$ cat config.mk
export PLATFORM = ihp-sg13g2
export DESIGN_NAME = pipe_hazard_ctrl
export DESIGN_NICKNAME = d
export VERILOG_FILES = /design/src/rtl/pipe_pkg.sv /design/src/rtl/haz_operand_match.sv /design/src/rtl/pipe_hazard_ctrl.sv
export SDC_FILE = /design/constraint.sdc
export NUM_CORES = 1
export LEC_CHECK = 0
export BUFFER_PORTS_ARGS = -buffer_cell sg13g2_buf_2
export CAP_MARGIN = 20
export CELL_PAD_IN_SITES_DETAIL_PLACEMENT = 1
export CELL_PAD_IN_SITES_GLOBAL_PLACEMENT = 1
export CORE_UTILIZATION = 25
export CTS_CLUSTER_SIZE = 8
export DETAILED_ROUTE_END_ITERATION = 8
export PLACE_DENSITY_LB_ADDON = 0.1
export SLEW_MARGIN = 0
export SYNTH_ARGS = -nofsm -noshare
export SYNTH_HDL_FRONTEND = slang
export SYNTH_SLANG_ARGS = --single-unit
$ cat constraint.sdc
create_clock -name clk -period 3 [get_ports clk]
set_clock_uncertainty 0.1 [all_clocks]
set_input_delay 0 -clock clk [delete_from_list [all_inputs] [get_ports clk]]
set_output_delay 0 -clock clk [all_outputs]
set_load 0.005 [all_outputs]
$ cat src/rtl/pipe_pkg.sv
// Shared types and constants for the pipeline hazard/forwarding controller:
// scoreboard entry layout, forward-select encoding and stage indices.
package pipe_pkg;

    // Scoreboard rd field is sized for the widest register address the core may use;
    // narrower REG_AW values are zero-extended on entry and on compare.
    localparam int RD_MAX_W = 8;

    localparam int FWD_REGFILE = 0;

    localparam int STG_EX  = 0;
    localparam int STG_MEM = 1;

    typedef struct packed {
        logic                valid;
        logic [RD_MAX_W-1:0] rd;
        logic                regwrite;
        logic                is_load;
    } sb_entry_t;

    function automatic int sel_width(input int num_stages);
        return (num_stages <= 2) ? 1 : $clog2(num_stages);
    endfunction

endpackage

$ cat src/rtl/haz_operand_match.sv
// Compares one ID source register against the forwardable scoreboard entries and
// reports the youngest producer's forward select and whether it is an unready load.
module haz_operand_match
    import pipe_pkg::*;
#(
    parameter int REG_AW         = 5,
    parameter int NUM_STAGES     = 3,
    parameter int LOAD_AVAIL_STG = 2,
    localparam int SEL_W         = sel_width(NUM_STAGES)
) (
    input  logic              id_valid,
    input  logic              use_src,
    input  logic [REG_AW-1:0] src,
    input  sb_entry_t         entries [NUM_STAGES-1],
    output logic              hit,
    output logic [SEL_W-1:0]  sel,
    output logic              load_hazard
);

    logic hit_load;

    // Walk oldest to youngest so the youngest matching producer overwrites the result.
    always_comb begin
        hit      = 1'b0;
        sel      = SEL_W'(FWD_REGFILE);
        hit_load = 1'b0;
        for (int k = NUM_STAGES - 2; k >= 0; k--) begin
            if (entries[k].valid && entries[k].regwrite &&
                (entries[k].rd != '0) && (entries[k].rd == RD_MAX_W'(src))) begin
                hit      = 1'b1;
                sel      = SEL_W'(k + 1);
                hit_load = entries[k].is_load;
            end
        end
    end

    always_comb begin
        load_hazard = id_valid && use_src && hit && hit_load &&
                      (sel < SEL_W'(LOAD_AVAIL_STG));
    end

endmodule

$ cat src/rtl/pipe_hazard_ctrl.sv
// Hazard/forwarding controller: in-flight writer scoreboard, registered EX forward
// selects, load-use stall, redirect flush, external stall. Perf counters: `HAZ_PERF_CNT_EN.
module pipe_hazard_ctrl
    import pipe_pkg::*;
#(
    parameter int REG_AW         = 5,
    parameter int NUM_STAGES     = 3,
    parameter int LOAD_AVAIL_STG = 2,
    localparam int SEL_W         = sel_width(NUM_STAGES)
) (
    input  logic              clk,
    input  logic              rst,
    input  logic              id_valid,
    input  logic [REG_AW-1:0] id_rs1,
    input  logic [REG_AW-1:0] id_rs2,
    input  logic              id_use_rs1,
    input  logic              id_use_rs2,
    input  logic [REG_AW-1:0] id_rd,
    input  logic              id_regwrite,
    input  logic              id_memread,
    input  logic              ex_redirect,
    input  logic              ext_stall,
    output logic              hold_pc,
    output logic              hold_if_id,
    output logic              flush_if_id,
    output logic              bubble_ex,
    output logic [SEL_W-1:0]  ex_fwd_rs1_sel,
    output logic [SEL_W-1:0]  ex_fwd_rs2_sel,
    output logic [31:0]       perf_stall_cnt,
    output logic [31:0]       perf_flush_cnt
);

    sb_entry_t sb     [NUM_STAGES];
    sb_entry_t sb_fwd [NUM_STAGES-1];
    sb_entry_t id_entry;

    logic             rs1_hit, rs2_hit;
    logic [SEL_W-1:0] rs1_sel, rs2_sel;
    logic             rs1_load_haz, rs2_load_haz;
    logic             load_use;
    logic             stall_event, flush_event;

    // The WB entry is never a forwarding source; it only ages out.
    always_comb begin
        for (int k = 0; k < NUM_STAGES - 1; k++) begin
            sb_fwd[k] = sb[k];
        end
    end

    haz_operand_match #(
        .REG_AW        (REG_AW),
        .NUM_STAGES    (NUM_STAGES),
        .LOAD_AVAIL_STG(LOAD_AVAIL_STG)
    ) u_match_rs1 (
        .id_valid   (id_valid),
        .use_src    (id_use_rs1),
        .src        (id_rs1),
        .entries    (sb_fwd),
        .hit        (rs1_hit),
        .sel        (rs1_sel),
        .load_hazard(rs1_load_haz)
    );

    haz_operand_match #(
        .REG_AW        (REG_AW),
        .NUM_STAGES    (NUM_STAGES),
        .LOAD_AVAIL_STG(LOAD_AVAIL_STG)
    ) u_match_rs2 (
        .id_valid   (id_valid),
        .use_src    (id_use_rs2),
        .src        (id_rs2),
        .entries    (sb_fwd),
        .hit        (rs2_hit),
        .sel        (rs2_sel),
        .load_hazard(rs2_load_haz)
    );

    always_comb begin
        load_use = rs1_load_haz || rs2_load_haz;
    end

    // Priority: external stall freezes everything, then redirect, then load-use.
    always_comb begin
        hold_pc     = 1'b0;
        hold_if_id  = 1'b0;
        flush_if_id = 1'b0;
        bubble_ex   = 1'b0;
        if (ext_stall) begin
            hold_pc    = 1'b1;
            hold_if_id = 1'b1;
        end else if (ex_redirect) begin
            flush_if_id = 1'b1;
            bubble_ex   = 1'b1;
        end else if (load_use) begin
            hold_pc    = 1'b1;
            hold_if_id = 1'b1;
            bubble_ex  = 1'b1;
        end
    end

    always_comb begin
        stall_event = !ext_stall && !ex_redirect && load_use;
        flush_event = !ext_stall && ex_redirect;
    end

    always_comb begin
        id_entry = '0;
        if (id_valid && !bubble_ex) begin
            id_entry.valid    = 1'b1;
            id_entry.rd       = RD_MAX_W'(id_rd);
            id_entry.regwrite = id_regwrite;
            id_entry.is_load  = id_memread;
        end
    end

    always_ff @(posedge clk or negedge rst) begin
        if (!rst) begin
            for (int k = 0; k < NUM_STAGES; k++) begin
                sb[k] <= '0;
            end
            ex_fwd_rs1_sel <= SEL_W'(FWD_REGFILE);
            ex_fwd_rs2_sel <= SEL_W'(FWD_REGFILE);
        end else if (!ext_stall) begin
            for (int k = NUM_STAGES - 1; k >= 1; k--) begin
                sb[k] <= sb[k-1];
            end
            sb[0]          <= id_entry;
            ex_fwd_rs1_sel <= (bubble_ex || !rs1_hit) ? SEL_W'(FWD_REGFILE) : rs1_sel;
            ex_fwd_rs2_sel <= (bubble_ex || !rs2_hit) ? SEL_W'(FWD_REGFILE) : rs2_sel;
        end
    end

`ifdef HAZ_PERF_CNT_EN
    function automatic logic [31:0] sat_inc(input logic [31:0] v);
        return (v == 32'hFFFF_FFFF) ? v : v + 32'd1;
    endfunction

    always_ff @(posedge clk or negedge rst) begin
        if (!rst) begin
            perf_stall_cnt <= '0;
            perf_flush_cnt <= '0;
        end else begin
            if (stall_event) perf_stall_cnt <= sat_inc(perf_stall_cnt);
            if (flush_event) perf_flush_cnt <= sat_inc(perf_flush_cnt);
        end
    end
`else
    logic unused_events;

    always_comb begin
        unused_events  = stall_event ^ flush_event;
        perf_stall_cnt = '0;
        perf_flush_cnt = '0;
    end
`endif

endmodule
==> impl_summary.md, run 1 <==
Timing
The setup TNS after final layout is 0 ns. The worst max-slew margin expressed relative to the limit is 0.842. Setup repair after global routing left no endpoint under its margin. Setup violations remaining at the end of the flow were counted as 0. The final critical-path required period is 1.58 ns. The max-fanout violation count is 0.

For this run, the top clock speed supported by timing is 0.634 GHz. The post-route fraction of the period consumed by the critical path is 0.526. The final number of hold-violating endpoints came to 0. At the pin with the least slew margin, the transition time is 0.397 ns. The max-slew violation count is 0.

Cells and area
The finished layout holds 217 standard cells, fillers aside. In the final design database the tool counted 242 nets. The library cells used most frequently in the layout, excluding fill and tap cells, are sg13g2_tielo (64), sg13g2_buf_2 (31), sg13g2_dfrbpq_1 (19), sg13g2_xnor2_1 (14).

Leaving out fill and tap cells, the most frequent cell in the layout is sg13g2_tielo. The layout-stage area growth over the synthesis result is 22.6%. The repair_antennas step left the layout with diodes totalling 0. In the final layout, the share of cells above drive strength 1 is 0.175. Counting the fill cells in the layout gives 698. The finished cells cover 2910 µm².

Placement
Routability-driven placement finished with a final weighted congestion of 0.537. The post-placement cell area is 2670 µm². During placement, the flow inserted port buffers numbering 31. The HPWL after detailed placement is 4910 µm.

The cell count after placement is 201.

Global routing
Summed over all layers, the global routing overflow is 0. The global-route wire length before repair is 8300 µm. The total global-route track usage is 0.0444. Entering global routing, the biggest net connects 9 pins. The initial antenna violation count was 0. The via count of the first global-routing pass is 1151.

Clock network
The tree is rooted in a sg13g2_buf_4. Once the clock tree was built, the resizer swapped 0 gates to a different size. TritonCTS built the clock tree. CTS saw 19 sinks.

Buffers added to address setup during post-CTS repair amount to 0. After clock tree synthesis, the clock-pin slew on the worst setup and hold paths is 0.04 ns. The buffer depth of the longest clock path is 2.

Hold repair after CTS inserted 10 buffers. The total CTS buffers is 5. The H-tree depth is 2. The later pin in the worst-skew pair is clocked with a latency of 0.19 ns.

Worst setup path
The critical path is of the flip-flop to output pin type. The data arrival time of the critical path is 1.48 ns. The worst setup path is captured at an output pin. The required time of the critical path is 2.90 ns. Of all nets on the critical path, the largest fanout is 5.

The startpoint class of the critical path is a flip-flop.

Detailed routing
The number of detailed-route iterations in the first pass is 4. The first routing iteration left 34 violations. Once detail routing completed, the nets flagged for antenna violations numbered 0. The average wire length per cell after detail routing is 26.5 µm.

The residual DRC count is 0. The final wirelength is 5750 µm. The post-detailed-route via-to-cell ratio is 4.46. The total via count after detailed routing is 967.

Power
The share of total power dissipated in sequential elements is 0.649. The total power after layout is 0.000568 W. Cell internal power was estimated by the tool at 0.000460 W.

The share of total power dissipated in the clock network is 0.214. Summed over all cells, the static leakage comes to 381 nW. The power per cell area is 195 nW/µm². Across the VDD grid, the largest voltage drop is 0.000932 V. The net switching power of the design is 0.000107 W. The share of total power dissipated in combinational logic is 0.136. Of the total power, the share spent switching nets is 0.189.

Logic synthesis
The mean instance size in the synthesized netlist is 14.1 µm². After synthesis the cells add up to 2370 µm². Synthesis inferred 19 register bits. The cell count after synthesis is 168. For this run, the number of Yosys warnings is 1. The register area share after synthesis is 0.393. After synthesis, the netlist uses 21 different library cells.

Floorplanning
The core region is 9160 µm². The count of inserted tapcells is 0. The height of the die is 132 µm.

After floorplanning, the core was divided into 25 placement rows. The die covers 17500 µm². The I/O pin count is 96. The die is 132 µm wide. The initial utilization of the core area, before any placement, comes to 0.259.

Job
The number of maximum-capacitance constraint violations is 0.

Min path
The path type of the worst min-delay path is input port to flip-flop.

Status
The flow ran to the end, and the final reports show no timing, DRC or antenna violations.
sequential cells by signal, summed over array words and instances, names as in the netlist:
name and count:
ex_fwd_rs1_sel 2, ex_fwd_rs2_sel 2, sb 15
metal layers:
layer	routed length, µm	global-route usage	vias to the layer above
Metal2	3230	0.112	428
Metal5	0	0	-
Metal4	0	0	0
Metal3	2520	0.0705	0
Metal1	-	-	539
power by group through the flow:
stage                     Combinational [W]  Sequential, W  Clock, W
final                             0.0000774       0.000369  0.000122
after global routing              0.0000874       0.000370  0.000138
after CTS                         0.0000743       0.000369  0.000127
after detailed placement          0.0000657       0.000373         0
after global placement            0.0000663       0.000373         0
after floorplan                   0.0000564       0.000370         0
cell usage after synthesis:
cell	instances	share of area
sg13g2_mux2_1	6	0.046
sg13g2_or4_1	1	0.0061
sg13g2_xor2_1	6	0.037
sg13g2_o21ai_1	4	0.015
sg13g2_nor4_1	5	0.023
sg13g2_nand3_1	8	0.031
sg13g2_buf_1	67	0.21
sg13g2_nor3_1	4	0.015
sg13g2_nand2_1	5	0.015
sg13g2_nor3_2	1	0.0069
sg13g2_nand2b_1	1	0.0038
sg13g2_dfrbpq_1	19	0.39
sg13g2_nor2_1	3	0.0092
sg13g2_and2_1	8	0.031
sg13g2_tielo	1	0.0031
sg13g2_a21o_1	10	0.054
sg13g2_nand4_1	1	0.0046
sg13g2_a21oi_1	1	0.0038
sg13g2_mux2_2	1	0.0084
sg13g2_xnor2_1	14	0.086
sg13g2_inv_1	2	0.0046
area by class of cell:
cell class | instances | area (µm²) | area share
Multi-Input combinational cell | 79 | 936 | 0.322
Sequential cell | 19 | 931 | 0.320
Timing Repair Buffer | 47 | 488 | 0.168
Tie cell | 64 | 464 | 0.160
Clock buffer | 5 | 72.6 | 0.0250
Inverter | 2 | 10.9 | 0.00374
Clock inverter | 1 | 5.44 | 0.00187
path summary, 6_finish.rpt:
check,start,end,slack [ns],cells past startpoint
min in group asynchronous,rst,sb[23],0.28,2
max in group asynchronous,rst,ex_fwd_rs2_sel[1],2.21,3
hold reg to reg,ex_fwd_rs1_sel[0],ex_fwd_rs1_sel[0],0.20,2
hold / removal,id_use_rs2,ex_fwd_rs2_sel[0],0.03,4
setup / recovery,sb[24],hold_pc,1.42,6
setup reg to reg,sb[24],sb[25],1.52,5
cells by family after synthesis:
family / after synthesis / synth area share
buf+inv: 69 / 0.210
simple gates: 37 / 0.145
xor+xnor: 20 / 0.122
compound gates: 15 / 0.0727
mux: 7 / 0.0543
other cells: 1 / 0.00306
flops: 19 / 0.393
metrics by stage:
stage / setup WS, ns / hold slack (ns) / utilization
6_report: 1.42 / 0.0259 / 0.317
5_1_grt: 1.25 / 0.0284 / 0.317
4_1_cts: 1.39 / 0.0175 / 0.317
3_5_place_dp: 1.51 / 0.0896 / 0.291
3_3_place_gp: 1.53 / 0.0890 / 0.291
2_1_floorplan: 1.77 / -0.0342 / -
worst max-delay path, stage by stage (launching register included):
cell and delay, ns:
sg13g2_dfrbpq_1 0.26, sg13g2_xnor2_1 0.13, sg13g2_nand3_1 0.14, sg13g2_nor4_1 0.37, sg13g2_nor2_1 0.15, sg13g2_o21ai_1 0.13, sg13g2_buf_2 0.11
Note: power is estimated with default switching activity, not from simulation.
==> inputs of run 2 (changes only) <==
- ABC_AREA: unset -> 1
- clock period: 3 -> 1.4 ns (I/O delays scaled with it)
==> run 2 against run 1 <==
The flow now finishes with violations (negative setup slack). Total power up 130%. Worst hold slack better by 0.086 ns. Global-route usage up 0.68 points. Combinational power rose to 2.7 times the previous value. Worst setup slack worse by 1.4 ns. First-iteration DRC count up 21%. Non-clock buffer count up 27. Wire length up 22%.
==> impl_summary.md, run 2 <==
Cells and area
The number of nets in the final layout is 316. The layout-stage area growth over the synthesis result is 29.6%. The antenna diode count is 0. Ranked by flip-flop count, first place goes to sb. Once layout is complete, the utilization of the core stands at 0.343. In the final layout, the share of cells above drive strength 1 is 0.224. The library cell used most frequently in the layout, excluding fill and tap cells, is sg13g2_tielo. The library cells used most frequently in the layout, excluding fill and tap cells, are sg13g2_tielo (64), sg13g2_nand2_1 (37), sg13g2_buf_2 (34), sg13g2_buf_1 (28), sg13g2_nand3_1 (14).

The number of flip-flops under the largest register name is 16. In the final layout, the registers with the most flip-flops are sb x16, ex_fwd_rs1_sel x2, ex_fwd_rs2_sel x2.

Timing
The post-layout worst setup margin is -0.0214 ns. The max-fanout violation count was 0. The post-route fraction of the period consumed by the critical path is 1.02.

Setup repair after global routing could not meet its margin everywhere. The final critical-path required period is 1.42 ns. The worst max-slew margin expressed relative to the limit is 0.902. The highest attainable clock frequency is 0.704 GHz.

The final number of hold-violating endpoints came to 0. For the pin with the worst max-slew slack, the measured transition is 0.246 ns. Adding up every negative setup slack in the final design gives -0.0504 ns.

The max-slew violation count is 0. Setup violations remaining at the end of the flow were counted as 3.

Logic synthesis
In the post-synthesis netlist, the biggest area contributors are sg13g2_dfrbpq_1 (37%), sg13g2_buf_1 (19%), sg13g2_nand2_1 (11%). The register area share after synthesis is 0.366. A synthesized cell averages 12.3 µm². Summed over all instances, the cell type with the most area after synthesis is sg13g2_dfrbpq_1.

Among all cell types in the netlist, the one instantiated most often is sg13g2_buf_1. In the synthesized netlist, the cells that appear most often are sg13g2_buf_1 (69), sg13g2_nand2_1 (39), sg13g2_dfrbpq_1 (20). For this run, the leading register cell type out of synthesis is sg13g2_dfrbpq_1.

In this run, synthesis produced a sequential element count of 20. Of the post-synthesis cell area, the dominant cell type holds 0.366. The number of warnings issued by yosys is 1. The area of the mapped netlist is 2670 µm². The cell count after synthesis is 217.

The distinct cell type count of the synthesized netlist is 22.

Worst setup path
The critical path's slowest cell is sg13g2_dfrbpq_2. The signal on the critical path passes through buf_2 > xnor2_1 > nand3_1 > nor3_2 > nand3_1 > a21oi_2 > nor2_2 > o21ai_1 > buf_2. The data arrival time of the critical path is 1.32 ns. STA classifies the critical path startpoint as a flip-flop. At the worst endpoint, the required time is 1.30 ns. The setup path with the least slack is of type flip-flop to output pin. The maximum cell stage delay along the critical path is 0.20 ns. Along the worst path, the maximum fanout reaches 4. STA classifies the critical path endpoint as an output pin.

Clock network
The library cell used as clock root buffer is sg13g2_buf_4. TritonCTS built the clock tree. The longest clock path from root to sink contains 2 buffers. The clock transition time at the flip-flop clock pins of the worst setup and hold paths is 0.04 ns. At the later pin of the worst-skew pair, clock insertion delay measures 0.19 ns. CTS built an H-tree with a depth of 2. For this design, the sink count on the clock tree is 20.

Buffers inserted during clock tree synthesis total 5.

Status
The run finished, with violations left. The checks that failed: negative setup slack.

Detailed routing
The average wire length per cell after detail routing is 24.1 µm. In the final routing, the length of wire on Metal2 measures 3810 µm. The post-detailed-route via-to-cell ratio is 4.46. The wire length on Metal3 is 3200 µm. The final wirelength is 7000 µm. The count of nets left with antenna violations after detail routing is 0. After detailed routing, the number of remaining DRC violations is 0. The Metal4 wire length is 0 µm. Across all layers, the routed design uses 1294 vias.

The first routing iteration left 41 violations. The number of detailed-route iterations in the first pass is 4.

Placement
Prior to clock tree synthesis, the placed netlist has a worst setup slack of -0.0462 ns. Detailed placement ended at an HPWL of 5680 µm. In this run the tool buffered the top-level ports with 31 buffer cells. The congestion estimate from routability-driven global placement came to 0.510.

Global routing
The via count of the first global-routing pass is 1557. Entering global routing, the biggest net connects 9 pins. The total global-route track usage is 0.0512. The first global-routing pass estimated 10700 µm of wire. The initial antenna violation count is 0. The overall overflow remaining after global route is 0.

Power
For this design the static power due to leakage is 400 nW. The worst-case IR drop observed on VDD is 0.00473 V. The power per cell area is 382 nW/µm².

Job
Across the run, the number of max-cap violations was 0.

Floorplanning
The height of the die is 138 µm. In this run the core area contains 26 standard-cell rows. The I/O pin count is 96. The area of the placeable core is 10100 µm². The die covers 19200 µm². The floorplan step set the die width to 138 µm. For this floorplan the total number of well-tap instances is 0. The effective utilization at floorplan is 0.265.

Min path
The path type of the worst min-delay path is input port to output pin.
[run 2: layout make-up]
| class | instances | area, µm² |
|---|---|---|
| fill | 789 | 6630 |
| tie | 64 | 464 |
| inverter | 9 | 50.8 |
| sequential | 20 | 998 |
| multi-input combinational | 118 | 1170 |
| timing repair buffer | 74 | 713 |
| clock buffer | 5 | 72.6 |
[run 2: final timing paths]
| path | slack (ns) | depth (start not counted) | from | endpoint |
|---|---|---|---|---|
| hold reg to reg | 0.19 | 2 | sb[22] | sb[22] |
| min in group asynchronous | 0.30 | 2 | rst | sb[11] |
| max in group asynchronous | 0.59 | 3 | rst | sb[27] |
| hold / removal | 0.11 | 4 | ex_redirect | flush_if_id |
| setup reg to reg | -0.01 | 12 | sb[13] | ex_fwd_rs2_sel[1] |
| setup / recovery | -0.02 | 9 | sb[13] | hold_if_id |
[run 2: critical path: cells and delay by family (launching register included)]
family	cells	cell delay (ns)
AOI/OAI and AO/OA	2	0.20
DFF	1	0.20
and+or+nand+nor	4	0.46
xor gates and xnor gates	1	0.08
buffers and inverters	2	0.19
[run 2: stage by stage]
step / cell area [µm²] / hold WS [ns] / total power (W) / instances
floorplan: 3130 / -0.0669 / 0.000987 / 280
global placement: 3020 / 0.0768 / 0.00102 / 255
detailed placement: 3020 / 0.0762 / 0.00102 / 255
CTS: 3470 / 0.114 / 0.00133 / 295
global route: 3470 / 0.137 / 0.00140 / 290
finish: 3470 / 0.112 / 0.00132 / 290
[run 2: where the power goes]
part,switching [W],internal [W]
clock network,0.000137,0.000132
logic,0.000110,0.0000968
registers,0.0000244,0.000825
total,0.000271,0.00105
[run 2: cell families (layout without fill, tap and decap cells)]
family / after synthesis / in the layout / share of synthesized area
flip-flops: 20 / 20 / 0.366
AND/OR/NAND/NOR: 88 / 88 / 0.275
AO/OA/AOI/OAI: 10 / 10 / 0.0380
multiplexers: 2 / 2 / 0.0142
buffers and inverters: 78 / 88 / 0.206
other: 1 / 64 / 0.00271
XOR/XNOR: 18 / 18 / 0.0977
[run 2: repair_timing]
action,4_1_cts,5_1_grt
setup buffers,29,2
hold buffers,10,0
pin swaps,19,13
gates resized for setup,14,8
endpoints found under the hold margin,11,0
setup endpoints to repair,10,15
[run 2: per-layer routing]
metal / vias to the layer above / track usage / share of wire
Metal2: 571 / 0.126 / 0.54
Metal4: 0 / 0 / 0
Metal1: 723 / - / -
Metal5: - / 0 / 0
Metal3: 0 / 0.0841 / 0.46
==> inputs of run 3 (changes only) <==
- SKIP_CTS_REPAIR_TIMING: unset -> 1
==> run 3 against run 2 <==
The flow still finishes with violations (negative setup slack). Maximum frequency decreased by 2.9%. Register-to-register slack about the same. Global-route usage fell by 0.40 points. Wire length decreased by 3.6%. Final area shrank 2.1%. Non-clock buffer count down 7. Final cell count shrank 2.4%. Worst hold slack improved by 0.00092 ns. Sequential cell count unchanged. Critical path type unchanged. Critical endpoint unchanged.
==> impl_summary.md, run 3 (same netlist as run 2, synthesis figures left out) <==
Cells and area
The largest registers in the layout are sb x16, ex_fwd_rs1_sel x2, ex_fwd_rs2_sel x2. The most common cell after layout, fill and taps aside is sg13g2_tielo. In the final design database the tool counted 309 nets. The number of antenna diodes in the final layout is 0.

Measured on the finished design, the core utilization comes to 0.336. The fraction of final layout cells with drive strength greater than 1 is 0.205. The register with the most flip-flops in the layout has 16 of them. The layout-stage area growth over the synthesis result is 26.8%. The register with the most flip-flops in the final layout is sb. The design area is 3390 µm². The finished layout holds 283 standard cells, fillers aside. Leaving out fill and tap cells, the most frequent cells in the layout are sg13g2_tielo (64), sg13g2_nand2_1 (38), sg13g2_buf_2 (33), sg13g2_buf_1 (23), sg13g2_nand3_1 (14).

Floorplanning
The initial utilization of the core area, before any placement, comes to 0.265. The count of inserted tapcells is 0. The die covers 19200 µm². The horizontal die dimension is 138 µm. The count of standard-cell rows is 26. The height of the die is 138 µm. The core region is 10100 µm². 96 I/O pins were placed.

Detailed routing
Across all layers, the routed design uses 1274 vias. The residual DRC count is 0. The average wire length per cell after detail routing is 23.9 µm. After the first detailed-routing iteration, the DRC count stood at 36. The post-detailed-route via-to-cell ratio is 4.50. The count of nets left with antenna violations once routing finished came out at 0. The routed design has 6750 µm of wire. The number of detailed-route iterations in the first pass is 4.

Worst setup path
At the worst endpoint, the required time is 1.30 ns. The first element of the critical path is sb[17]. STA classifies the critical path startpoint as a flip-flop. The class of the most critical setup path is flip-flop to output pin. The kind of end point of the critical path is an output pin. The end of the worst register-to-register path is sb[25]. The worst register-to-register path begins at sb[25]. The register-to-register setup slack is -0.02 ns. Of all nets on the critical path, the largest fanout is 4. The endpoint of the worst setup timing path is hold_if_id.

The length in cells of the worst reg-to-reg path is 12. Data on the critical path arrives at its endpoint at 1.36 ns.

Power
The total power after layout is 0.00132 W. The highest ir drop seen on vdd is 0.00495 V. The power per cell area is 388 nW/µm². The analysis attributes to cell leakage a power of 406 nW.

Global routing
For this run, the total global-route usage over all layers was measured as 0.0473. For this run, global-route usage on Metal4 was measured as 0. The overall overflow remaining after global route is 0.

Metal2 is the most crowded layer. The first global-routing pass estimated 9760 µm of wire. In the global route stage, Metal2 resource usage came out at 0.112. The via count of the first global-routing pass came to 1428. Entering global routing, the biggest net connects 9 pins. For this run, global-route usage on Metal3 was measured as 0.0807. The initial antenna violation count is 0.

Placement
The number of I/O port buffers is 31. The post-placement cell area is 3020 µm². At the placement stage, the worst setup path has a slack of -0.0462 ns. The weighted congestion at the end of routability-driven global placement is 0.510. The cell count after placement is 255. The HPWL reported at the end of detailed placement is 5680 µm.

Timing
The final critical-path required period is 1.46 ns. The post-route fraction of the period consumed by the critical path is 1.05. The worst pin sits at a relative slew slack of 0.904. The max-slew violation count is 0. The final number of hold-violating endpoints is 0.

Setup repair after global routing could not meet its margin everywhere. After layout, the worst setup slack is -0.0644 ns. Derived from the worst setup path, the maximum achievable clock frequency is 0.683 GHz. For the pin with the worst max-slew slack, the measured transition is 0.240 ns.

Setup violations remaining at the end of the flow were counted as 5. The max-fanout violation count is 0.

Clock network
The clock tree synthesis step divided the H-tree into 2 levels. Clock-pin slew was measured on the worst setup and hold paths at 0.04 ns. The total CTS buffers is 5. The library cell used as clock root buffer is sg13g2_buf_4.

The later-pin clock latency in the skew report is 0.19 ns. TritonCTS built the clock tree. The clock net in this run drives a total of 20 sinks. The clock passes through at most 2 buffers.

Job
The number of maximum-capacitance constraint violations is 0.

Min path
The min-delay analysis places its worst path in the category input port to output pin.

Status
The flow ran to the end, but the final reports show violations. The checks that failed: negative setup slack.
-- run 3: cell types whose count changed in the layout (fill, tap and decap cells not counted) --
| cell | before | now |
|---|---|---|
| sg13g2_inv_2 | 1 | 0 |
| sg13g2_buf_2 | 34 | 33 |
| sg13g2_nor2_1 | 9 | 11 |
| sg13g2_nor2_2 | 4 | 2 |
| sg13g2_nand2_1 | 37 | 38 |
| sg13g2_nand2_2 | 3 | 2 |
| sg13g2_dfrbpq_1 | 10 | 11 |
| sg13g2_buf_1 | 28 | 23 |
| sg13g2_buf_4 | 6 | 5 |
| sg13g2_inv_1 | 8 | 9 |
| sg13g2_dfrbpq_2 | 10 | 9 |
-- run 3: how the worst min path moves through the flow --
| stage | slack (ns) | end | start | cells after the start |
|---|---|---|---|---|
| floorplan | -0.07 | flush_if_id | ext_stall | 1 |
| global placement | 0.08 | sb[27] | id_rd[3] | 3 |
| detailed placement | 0.08 | sb[25] | id_rd[1] | 3 |
| CTS | -0.13 | sb[26] | id_rd[2] | 3 |
| global route | 0.14 | flush_if_id | ex_redirect | 4 |
| finish | 0.11 | flush_if_id | ex_redirect | 4 |
-- run 3: cell type report --
cell class	count	area (µm²)
clock buffers	5	72.6
fillers	781	6700
inverters	9	49.0
multi-input cells	118	1160
flip-flops and latches	20	996
tie cells	64	464
repair buffers	67	653
-- run 3: power by group --
part           switching [W]  internal (W)
combinational       0.000106     0.0000921
sequential         0.0000236      0.000824
clock               0.000140      0.000132
total               0.000270       0.00105
-- run 3: layer usage --
metal / routed length (µm) / part of all wire
Metal2: 3590 / 0.53
Metal3: 3150 / 0.47
Metal4: 13 / 0.0019
Metal5: 0 / 0
-- run 3: worst max-delay path: stages (launching register included) --
cell and delay [ns]:
sg13g2_dfrbpq_1 0.20, sg13g2_inv_1 0.08, sg13g2_nand3_1 0.06, sg13g2_nand2b_1 0.10
sg13g2_nor3_2 0.14, sg13g2_nand3_1 0.15, sg13g2_a21oi_2 0.09, sg13g2_nor2_2 0.06
sg13g2_buf_8 0.08, sg13g2_o21ai_1 0.12, sg13g2_buf_2 0.11
-- run 3: through the flow --
step,setup TNS [ns],hold WS (ns)
finish,-0.193,0.113
global route,-1.61,0.137
CTS,-0.775,-0.131
detailed placement,-0.0717,0.0762
global placement,-0.0339,0.0768
floorplan,0,-0.0669
